<file path="src/rtl/m68k_bus_pkg.sv">
// Shared types for the 68k bus engine: FSM states, size/status encodings,
// the queued request record and the UDS/LDS strobe rule.
package m68k_bus_pkg;

   typedef enum logic [2:0] {
      ST_IDLE,
      ST_S1,
      ST_S2,
      ST_S3,
      ST_S4,
      ST_S5,
      ST_S7
   } state_t;

   localparam logic [1:0] SIZE_BYTE = 2'd0;
   localparam logic [1:0] SIZE_WORD = 2'd1;
   localparam logic [1:0] SIZE_LONG = 2'd2;

   localparam logic [1:0] STATUS_OK      = 2'd0;
   localparam logic [1:0] STATUS_BERR    = 2'd1;
   localparam logic [1:0] STATUS_TIMEOUT = 2'd2;

   typedef struct packed {
      logic [23:0] addr;
      logic [1:0]  size;
      logic        read;
      logic [2:0]  fc;
      logic [31:0] wdata;
   } req_t;

   localparam int REQ_W = $bits(req_t);

   // Returns {uds, lds}: bytes select one lane by address parity, wider sizes use both.
   function automatic logic [1:0] strobes(input logic [1:0] size, input logic a0);
      if (size == SIZE_BYTE) begin
         return a0 ? 2'b01 : 2'b10;
      end
      return 2'b11;
   endfunction

endpackage

</file>
<file path="src/rtl/m68k_req_fifo.sv">
// Request queue for the 68k bus engine; head is always visible, push is
// ignored when full and pop is ignored when empty.
module m68k_req_fifo #(
   parameter int DEPTH = 4,
   parameter int WIDTH = 8
) (
   input  logic             sys_clk,
   input  logic             sys_rst,
   input  logic             push,
   input  logic [WIDTH-1:0] push_data,
   input  logic             pop,
   output logic [WIDTH-1:0] head,
   output logic             full,
   output logic             empty
);

   localparam int AW = (DEPTH > 1) ? $clog2(DEPTH) : 1;
   localparam logic [AW:0] FULL_CNT = DEPTH[AW:0];

   logic [WIDTH-1:0] mem [DEPTH];
   logic [AW-1:0]    wr_ptr;
   logic [AW-1:0]    rd_ptr;
   logic [AW:0]      count;
   logic             push_ok;
   logic             pop_ok;

   assign full    = (count == FULL_CNT);
   assign empty   = (count == '0);
   assign push_ok = push && !full;
   assign pop_ok  = pop && !empty;
   assign head    = mem[rd_ptr];

   always_ff @(posedge sys_clk) begin
      if (push_ok) begin
         mem[wr_ptr] <= push_data;
      end
   end

   always_ff @(posedge sys_clk) begin
      if (sys_rst) begin
         wr_ptr <= '0;
         rd_ptr <= '0;
         count  <= '0;
      end else begin
         if (push_ok) wr_ptr <= wr_ptr + 1'b1;
         if (pop_ok)  rd_ptr <= rd_ptr + 1'b1;
         case ({push_ok, pop_ok})
            2'b10:   count <= count + 1'b1;
            2'b01:   count <= count - 1'b1;
            default: count <= count;
         endcase
      end
   end

endmodule

</file>
<file path="src/rtl/m68k_bus_engine.sv">
// Queued MC68000 bus-cycle sequencer driven by 7 MHz edge strobes.
// Optional S4 timeout is built only when M68K_BUS_TIMEOUT_EN is defined.
//
// state   | meaning
// --------+-----------------------------------------------------------
// ST_IDLE | no cycle; pop next request on MC rising edge
// ST_S1   | FC driven, waiting to drive the address bus
// ST_S2   | address driven, waiting to assert AS / R/W (and read strobes)
// ST_S3   | AS asserted, waiting to drive data on writes
// ST_S4   | wait states until DTACK/BERR (or timeout) on a falling edge
// ST_S5   | terminated; capture read data, release AS/UDS/LDS
// ST_S7   | release buses; start second long half or respond
module m68k_bus_engine
   import m68k_bus_pkg::*;
#(
   parameter int FIFO_DEPTH     = 4,
   parameter int TIMEOUT_CYCLES = 1024
) (
   input  logic        sys_clk,
   input  logic        sys_rst,
   input  logic        mc_clk_rising,
   input  logic        mc_clk_falling,
   input  logic        dtack_n_sync,
   input  logic        berr_n_sync,
   input  logic [15:0] din_sync,
   input  logic        req_valid,
   output logic        req_ready,
   input  logic [23:0] req_addr,
   input  logic [1:0]  req_size,
   input  logic        req_read,
   input  logic [2:0]  req_fc,
   input  logic [31:0] req_wdata,
   output logic        rsp_valid,
   output logic [31:0] rsp_rdata,
   output logic [1:0]  rsp_status,
   output logic [22:0] a_out,
   output logic [15:0] d_out,
   output logic [2:0]  fc_out,
   output logic        abus_oe,
   output logic        dbus_oe,
   output logic        fc_oe,
   output logic        as_oe,
   output logic        rw_oe,
   output logic        uds_oe,
   output logic        lds_oe,
   output logic        busy
);

   req_t        req_in;
   req_t        head;
   logic        fifo_full;
   logic        fifo_empty;
   logic        pop;

   state_t      state;
   logic [23:0] cur_addr;
   logic [1:0]  cur_size;
   logic        cur_read;
   logic [15:0] wdata_lo;
   logic        second;
   logic [1:0]  cyc_status;
   logic [31:0] rdata_acc;
   logic [1:0]  cur_strb;

`ifdef M68K_BUS_TIMEOUT_EN
   localparam int TW = $clog2(TIMEOUT_CYCLES + 1);
   localparam logic [TW-1:0] TMO_LOAD = TW'(TIMEOUT_CYCLES);
   logic [TW-1:0] tmo_cnt;
`endif

   assign req_in    = '{addr: req_addr, size: req_size, read: req_read, fc: req_fc, wdata: req_wdata};
   assign req_ready = !fifo_full;
   assign pop       = (state == ST_IDLE) && mc_clk_rising && !fifo_empty;
   assign busy      = !fifo_empty || (state != ST_IDLE);
   assign cur_strb  = strobes(cur_size, cur_addr[0]);

   m68k_req_fifo #(
      .DEPTH (FIFO_DEPTH),
      .WIDTH (REQ_W)
   ) u_fifo (
      .sys_clk   (sys_clk),
      .sys_rst   (sys_rst),
      .push      (req_valid),
      .push_data (req_in),
      .pop       (pop),
      .head      (head),
      .full      (fifo_full),
      .empty     (fifo_empty)
   );

   always_ff @(posedge sys_clk) begin
      if (sys_rst) begin
         state      <= ST_IDLE;
         cur_addr   <= '0;
         cur_size   <= SIZE_BYTE;
         cur_read   <= 1'b0;
         wdata_lo   <= '0;
         second     <= 1'b0;
         cyc_status <= STATUS_OK;
         rdata_acc  <= '0;
         rsp_valid  <= 1'b0;
         rsp_rdata  <= '0;
         rsp_status <= STATUS_OK;
         a_out      <= '0;
         d_out      <= '0;
         fc_out     <= '0;
         abus_oe    <= 1'b0;
         dbus_oe    <= 1'b0;
         fc_oe      <= 1'b0;
         as_oe      <= 1'b0;
         rw_oe      <= 1'b0;
         uds_oe     <= 1'b0;
         lds_oe     <= 1'b0;
`ifdef M68K_BUS_TIMEOUT_EN
         tmo_cnt    <= '0;
`endif
      end else begin
         rsp_valid <= 1'b0;
         case (state)
            ST_IDLE: begin
               if (pop) begin
                  cur_addr   <= head.addr;
                  cur_size   <= head.size;
                  cur_read   <= head.read;
                  wdata_lo   <= head.wdata[15:0];
                  second     <= 1'b0;
                  cyc_status <= STATUS_OK;
                  rdata_acc  <= '0;
                  fc_out     <= head.fc;
                  fc_oe      <= 1'b1;
                  a_out      <= head.addr[23:1];
                  // Byte writes replicate the byte on both lanes, as the 68000 does.
                  if (head.size == SIZE_LONG)
                     d_out <= head.wdata[31:16];
                  else if (head.size == SIZE_BYTE)
                     d_out <= {head.wdata[7:0], head.wdata[7:0]};
                  else
                     d_out <= head.wdata[15:0];
                  state <= ST_S1;
               end
            end
            ST_S1: begin
               if (mc_clk_falling) begin
                  abus_oe <= 1'b1;
                  state   <= ST_S2;
               end
            end
            ST_S2: begin
               if (mc_clk_rising) begin
                  as_oe <= 1'b1;
                  rw_oe <= !cur_read;
                  if (cur_read) begin
                     uds_oe <= cur_strb[1];
                     lds_oe <= cur_strb[0];
                  end
                  state <= ST_S3;
               end
            end
            ST_S3: begin
               if (mc_clk_falling) begin
                  dbus_oe <= !cur_read;
`ifdef M68K_BUS_TIMEOUT_EN
                  tmo_cnt <= TMO_LOAD;
`endif
                  state   <= ST_S4;
               end
            end
            ST_S4: begin
               if (mc_clk_rising && !cur_read) begin
                  uds_oe <= cur_strb[1];
                  lds_oe <= cur_strb[0];
               end
               if (mc_clk_falling) begin
                  if (!berr_n_sync) begin
                     cyc_status <= STATUS_BERR;
                     state      <= ST_S5;
                  end else if (!dtack_n_sync) begin
                     state <= ST_S5;
                  end
`ifdef M68K_BUS_TIMEOUT_EN
                  else if (tmo_cnt == TW'(1)) begin
                     cyc_status <= STATUS_TIMEOUT;
                     state      <= ST_S5;
                  end else begin
                     tmo_cnt <= tmo_cnt - 1'b1;
                  end
`endif
               end
            end
            ST_S5: begin
               if (mc_clk_falling) begin
                  if (cur_read && (cyc_status == STATUS_OK)) begin
                     if (cur_size == SIZE_LONG) begin
                        if (second) rdata_acc[15:0]  <= din_sync;
                        else        rdata_acc[31:16] <= din_sync;
                     end else if (cur_size == SIZE_BYTE) begin
                        rdata_acc <= {24'h0, cur_addr[0] ? din_sync[7:0] : din_sync[15:8]};
                     end else begin
                        rdata_acc <= {16'h0, din_sync};
                     end
                  end
                  as_oe  <= 1'b0;
                  uds_oe <= 1'b0;
                  lds_oe <= 1'b0;
                  state  <= ST_S7;
               end
            end
            ST_S7: begin
               if (mc_clk_rising) begin
                  abus_oe <= 1'b0;
                  dbus_oe <= 1'b0;
                  if ((cur_size == SIZE_LONG) && !second && (cyc_status == STATUS_OK)) begin
                     second <= 1'b1;
                     a_out  <= cur_addr[23:1] + 23'd1;
                     d_out  <= wdata_lo;
                     state  <= ST_S1;
                  end else begin
                     fc_oe      <= 1'b0;
                     rw_oe      <= 1'b0;
                     rsp_valid  <= 1'b1;
                     rsp_status <= cyc_status;
                     rsp_rdata  <= (cyc_status == STATUS_OK) ? rdata_acc : 32'h0;
                     state      <= ST_IDLE;
                  end
               end
            end
            default: state <= ST_IDLE;
         endcase
      end
   end

endmodule

</file>
<file path="config.mk">
export PLATFORM = asap7
export DESIGN_NAME = m68k_bus_engine
export DESIGN_NICKNAME = d
export VERILOG_FILES = /design/src/rtl/m68k_bus_pkg.sv /design/src/rtl/m68k_req_fifo.sv /design/src/rtl/m68k_bus_engine.sv
export SDC_FILE = /design/constraint.sdc
export NUM_CORES = 1
export LEC_CHECK = 0
export ABC_AREA = 0
export BUFFER_PORTS_ARGS = -buffer_cell BUFx2_ASAP7_75t_R
export CORE_MARGIN = 1
export CORE_UTILIZATION = 55
export CORNER = BC
export DETAILED_ROUTE_END_ITERATION = 8
export PLACE_DENSITY = 0.79
export SYNTH_ARGS = -nofsm -noshare
export SYNTH_HDL_FRONTEND = slang
export SYNTH_SLANG_ARGS = --single-unit
</file>
<file path="constraint.sdc">
# times in ps, capacitances in fF
create_clock -name sys_clk -period 250 [get_ports sys_clk]
set_input_delay 50 -clock sys_clk [delete_from_list [all_inputs] [get_ports sys_clk]]
set_output_delay 50 -clock sys_clk [all_outputs]
set_load 2 [all_outputs]
</file>
==> run metrics <==
Boundary Pins approximately 170; Die Area 608 sq um; setup tns final 0 ps; pin count of the biggest net entering global routing ~80; clock slew at the register clock pins of the worst setup and hold paths 19 ps; M4 Wirelength 649 microns; number of iterations in the first detailed-routing pass 4; register area share after synthesis a little over two fifths; crit path buf inv count 2; Cell Rows 83; PD cells 33200 nW/um^2; Post-Synthesis Net Count 2338; TritonCTS buffer count 22; Post-Route Utilization between 60% and 70%; flops & latches, synth 420; residual overflow from global routing 0; minimum period implied by the final worst setup slack approximately 240 ps; post-synthesis to final-layout area growth 11.0%; top cell type's share of synthesized area about 43%; WL per Instance 2.16 microns; Synth async-reset ratio 0%; startpoint types flop; number of distinct library cells after synthesis 38; routed wl M3 2640 microns; dpl ws about 14 ps; final hold viol count 0; H-Tree Level Count 1; Worst setup EP type flop; detailed-placement wirelength estimate ~4000 microns; total cell area at the placement stage around 300 sq um; number of port buffers about 170; effective utilization at floorplan 55.7%; critical setup path kind reg2reg; root buffer cell BUFx8; first-pass GRT wire length approximately 9000 microns; number of buffers between clock root and the deepest sink 3; endpoint of the lowest-slack register-to-register path d_out[4]; worst slew slack as a fraction of its limit 56.2%; GPL Wtd Cong 0.557; static leakage about 200 nW; Ant. Diodes 0; layout cell share with drive strength beyond 1 30.3%; depth of the worst register-to-register path 8; kind of cell with the highest combined delay on the critical path flip-flops; Cell Chain, Critical Path BUFx6f, NAND2x1, OA211x2, BUFx3, NOR2x1, OA21x2, OR3x1, AOI221x1; worst hold stages 3; outcome complete, no violations; critical path required time ~300 ps; count of filler cells inserted in the layout between 2000 and 3000; sinks on the clock net 420; hold path startpoint req_wdata[23]; upper clock frequency limit a little over 4000 MHz; commonest cells in the netlist DFFHQNx1 (420), AO21x1 (322), NOR2x1 (304), INVx1 (248), OA211x2 (172); highest net fanout along the worst path 10; critical path data arrival time about 300 ps; cell types occupying the most area after synthesis DFFHQNx1 (43%), AO21x1 (10%), NOR2x1 (9.4%), OA211x2 (7.1%), NAND2x1 (4.9%); overall routing resource usage approximately 11%; total count of max-transition violations in the final report 0; part of the cycle the worst path needs a little over nine tenths; Max Clock Skew between 8 and 9 ps; slack of the critical path 6.31 ps; cell count after synthesis about 2300; Slowest-stage cell, CP DFFHQNx3; per-instance average area after synthesis between 0.1 and 0.15 sq um; type of the most critical hold path in2reg; final instance area roughly 310 sq um; total core area between 500 and 600 sq um; clock latency reported for the late side of the worst-skew pair ~73 ps; non-filler cells, final around 2600; RSZ-0062 raised after global routing no; die height around 25 microns; delay of the slowest cell on the worst path about 60 ps; DR iter-0 viols 460; VDD IR max 12.0 mV; chip width approximately 25 microns; Tightest Pin Transition 140 ps; vias 19500; sink of the worst hold path u_fifo.mem[3][23]; Placed Instances 2501; number of nets with antenna violations after detailed routing 0; setup slack on the worst flop-to-flop path 6 ps; routed length on M2 2280 microns; Max-cap violations 0; warnings from Yosys 1; # nets final approximately 2500; count of unresolved DRC violations after routing 0; via density per instance approximately 7.4; largest area contributor in the netlist DFFHQNx1; via count of the first global-routing pass roughly 18000; number of setup violations in the final report 0; cell with the most instances after synthesis DFFHQNx1; clock tree from TritonCTS done; synthesized cell area around 280 sq um; Routed Wire Length around 5700 microns; commonest register cell after synthesis DFFHQNx1
cells in the final DEF (no fill, tap or decap), types with 4 or more instances in the layout:
master,netlist,final
BUFx2,158,259
AND3x1,55,53
AO32x1,10,10
AOI21x1,44,44
AOI221x1,8,8
OA21x2,71,71
AND4x1,10,10
BUFx3,11,48
OA211x2,172,172
OR2x2,43,43
BUFx6f,2,38
BUFx16f,0,19
OAI21x1,25,25
DFFHQNx1,420,417
OR4x1,5,4
INVx1,248,247
BUFx24,0,4
NAND2x1,157,157
AND2x2,52,50
NOR2x1,304,304
XNOR2x2,9,9
AO221x1,10,10
AO21x1,322,322
OR3x1,84,84
OR4x2,3,4
AOI211x1,5,5
OAI22x1,6,6
sequential cells by signal, indices dropped and copies added, names as in the netlist, 2 cells and up, named ones only:
signal and cells:
fc_out 3, rdata_acc 32, rsp_rdata 32, a_out 23, wdata_lo 16, state 3, u_fifo.mem 248, u_fifo.rd_ptr 2
cur_size 2, d_out 16, u_fifo.count 3, cur_addr 24, u_fifo.wr_ptr 2
area by class of cell:
class                           count  area [sq um]  share of cell area, %
Clock buffer                       35          9.07                   2.89
Clock inverter                      4         0.744                  0.237
Inverter                          249          10.9                   3.49
Multi-Input combinational cell   1412           137                   43.6
Sequential cell                   420           123                   39.1
Tap cell                          166          4.84                   1.54
Tie cell                            1        0.0437                 0.0140
Timing Repair Buffer              340          28.6                   9.13
kinds of logic (layout without fill, tap and decap cells):
logic type,after synthesis,count (layout),share of synthesized area [%]
flip-flops,420,420,43.4
AND/OR/NAND/NOR,721,721,22.6
buffers and inverters,420,628,8.38
other,1,1,0.0155
AO/OA/AOI/OAI,678,678,24.9
XOR/XNOR,13,13,0.749
stage by stage:
step | hold WS (ps) | power [mW]
finish | 1.72 | 10.4
global route | 0.215 | 10.7
CTS | 0.0228 | 10.4
detailed placement | 40.4 | 8.49
global placement | 40.7 | 8.45
floorplan | 39.0 | 7.88
tightest hold or removal path: cells and delay by family:
kind	cells	cell delay (ps)
buffers and inverters	2	25
AOI/OAI and AO/OA	1	16
how the worst max path moves through the flow:
stage / from / to / slack (ps) / depth (start not counted)
2_1_floorplan: cur_addr[3] / a_out[22] / 3 / 6
3_3_place_gp: mc_clk_rising / rdata_acc[21] / 19 / 9
3_5_place_dp: state[2] / a_out[2] / 14 / 8
4_1_cts: state[1] / busy / 1 / 5
5_1_grt: state[2] / busy / 0.8 / 4
6_report: flop / d_out[4] / 6 / 8
per-layer routing:
| layer | vias to the layer above | track usage [%] | part of all wire, % |
|---|---|---|---|
| M4 | 110 | 2.12 | 11 |
| M1 | 7843 | - | - |
| M7 | - | 0 | 0 |
| M3 | 1117 | 21.7 | 46 |
| M6 | 0 | 0 | 0 |
| M5 | 0 | 1.80 | 2.1 |
| M2 | 10500 | 27.7 | 40 |
power breakdown:
group          internal [mW]  switching, mW
clock                   1.04          0.908
sequential              3.94          0.590
combinational           2.07           1.87
total                   7.05           3.37
repair_timing:
action / 4_1_cts / 5_1_grt
hold buffers: 84 / 0
setup buffers: 0 / 3
resized for setup: 1 / 2
hold endpoints to repair: 266 / 0
pin swaps: 0 / 1
setup endpoints to repair: 1 / 2
(Power assumes the default switching activity.)
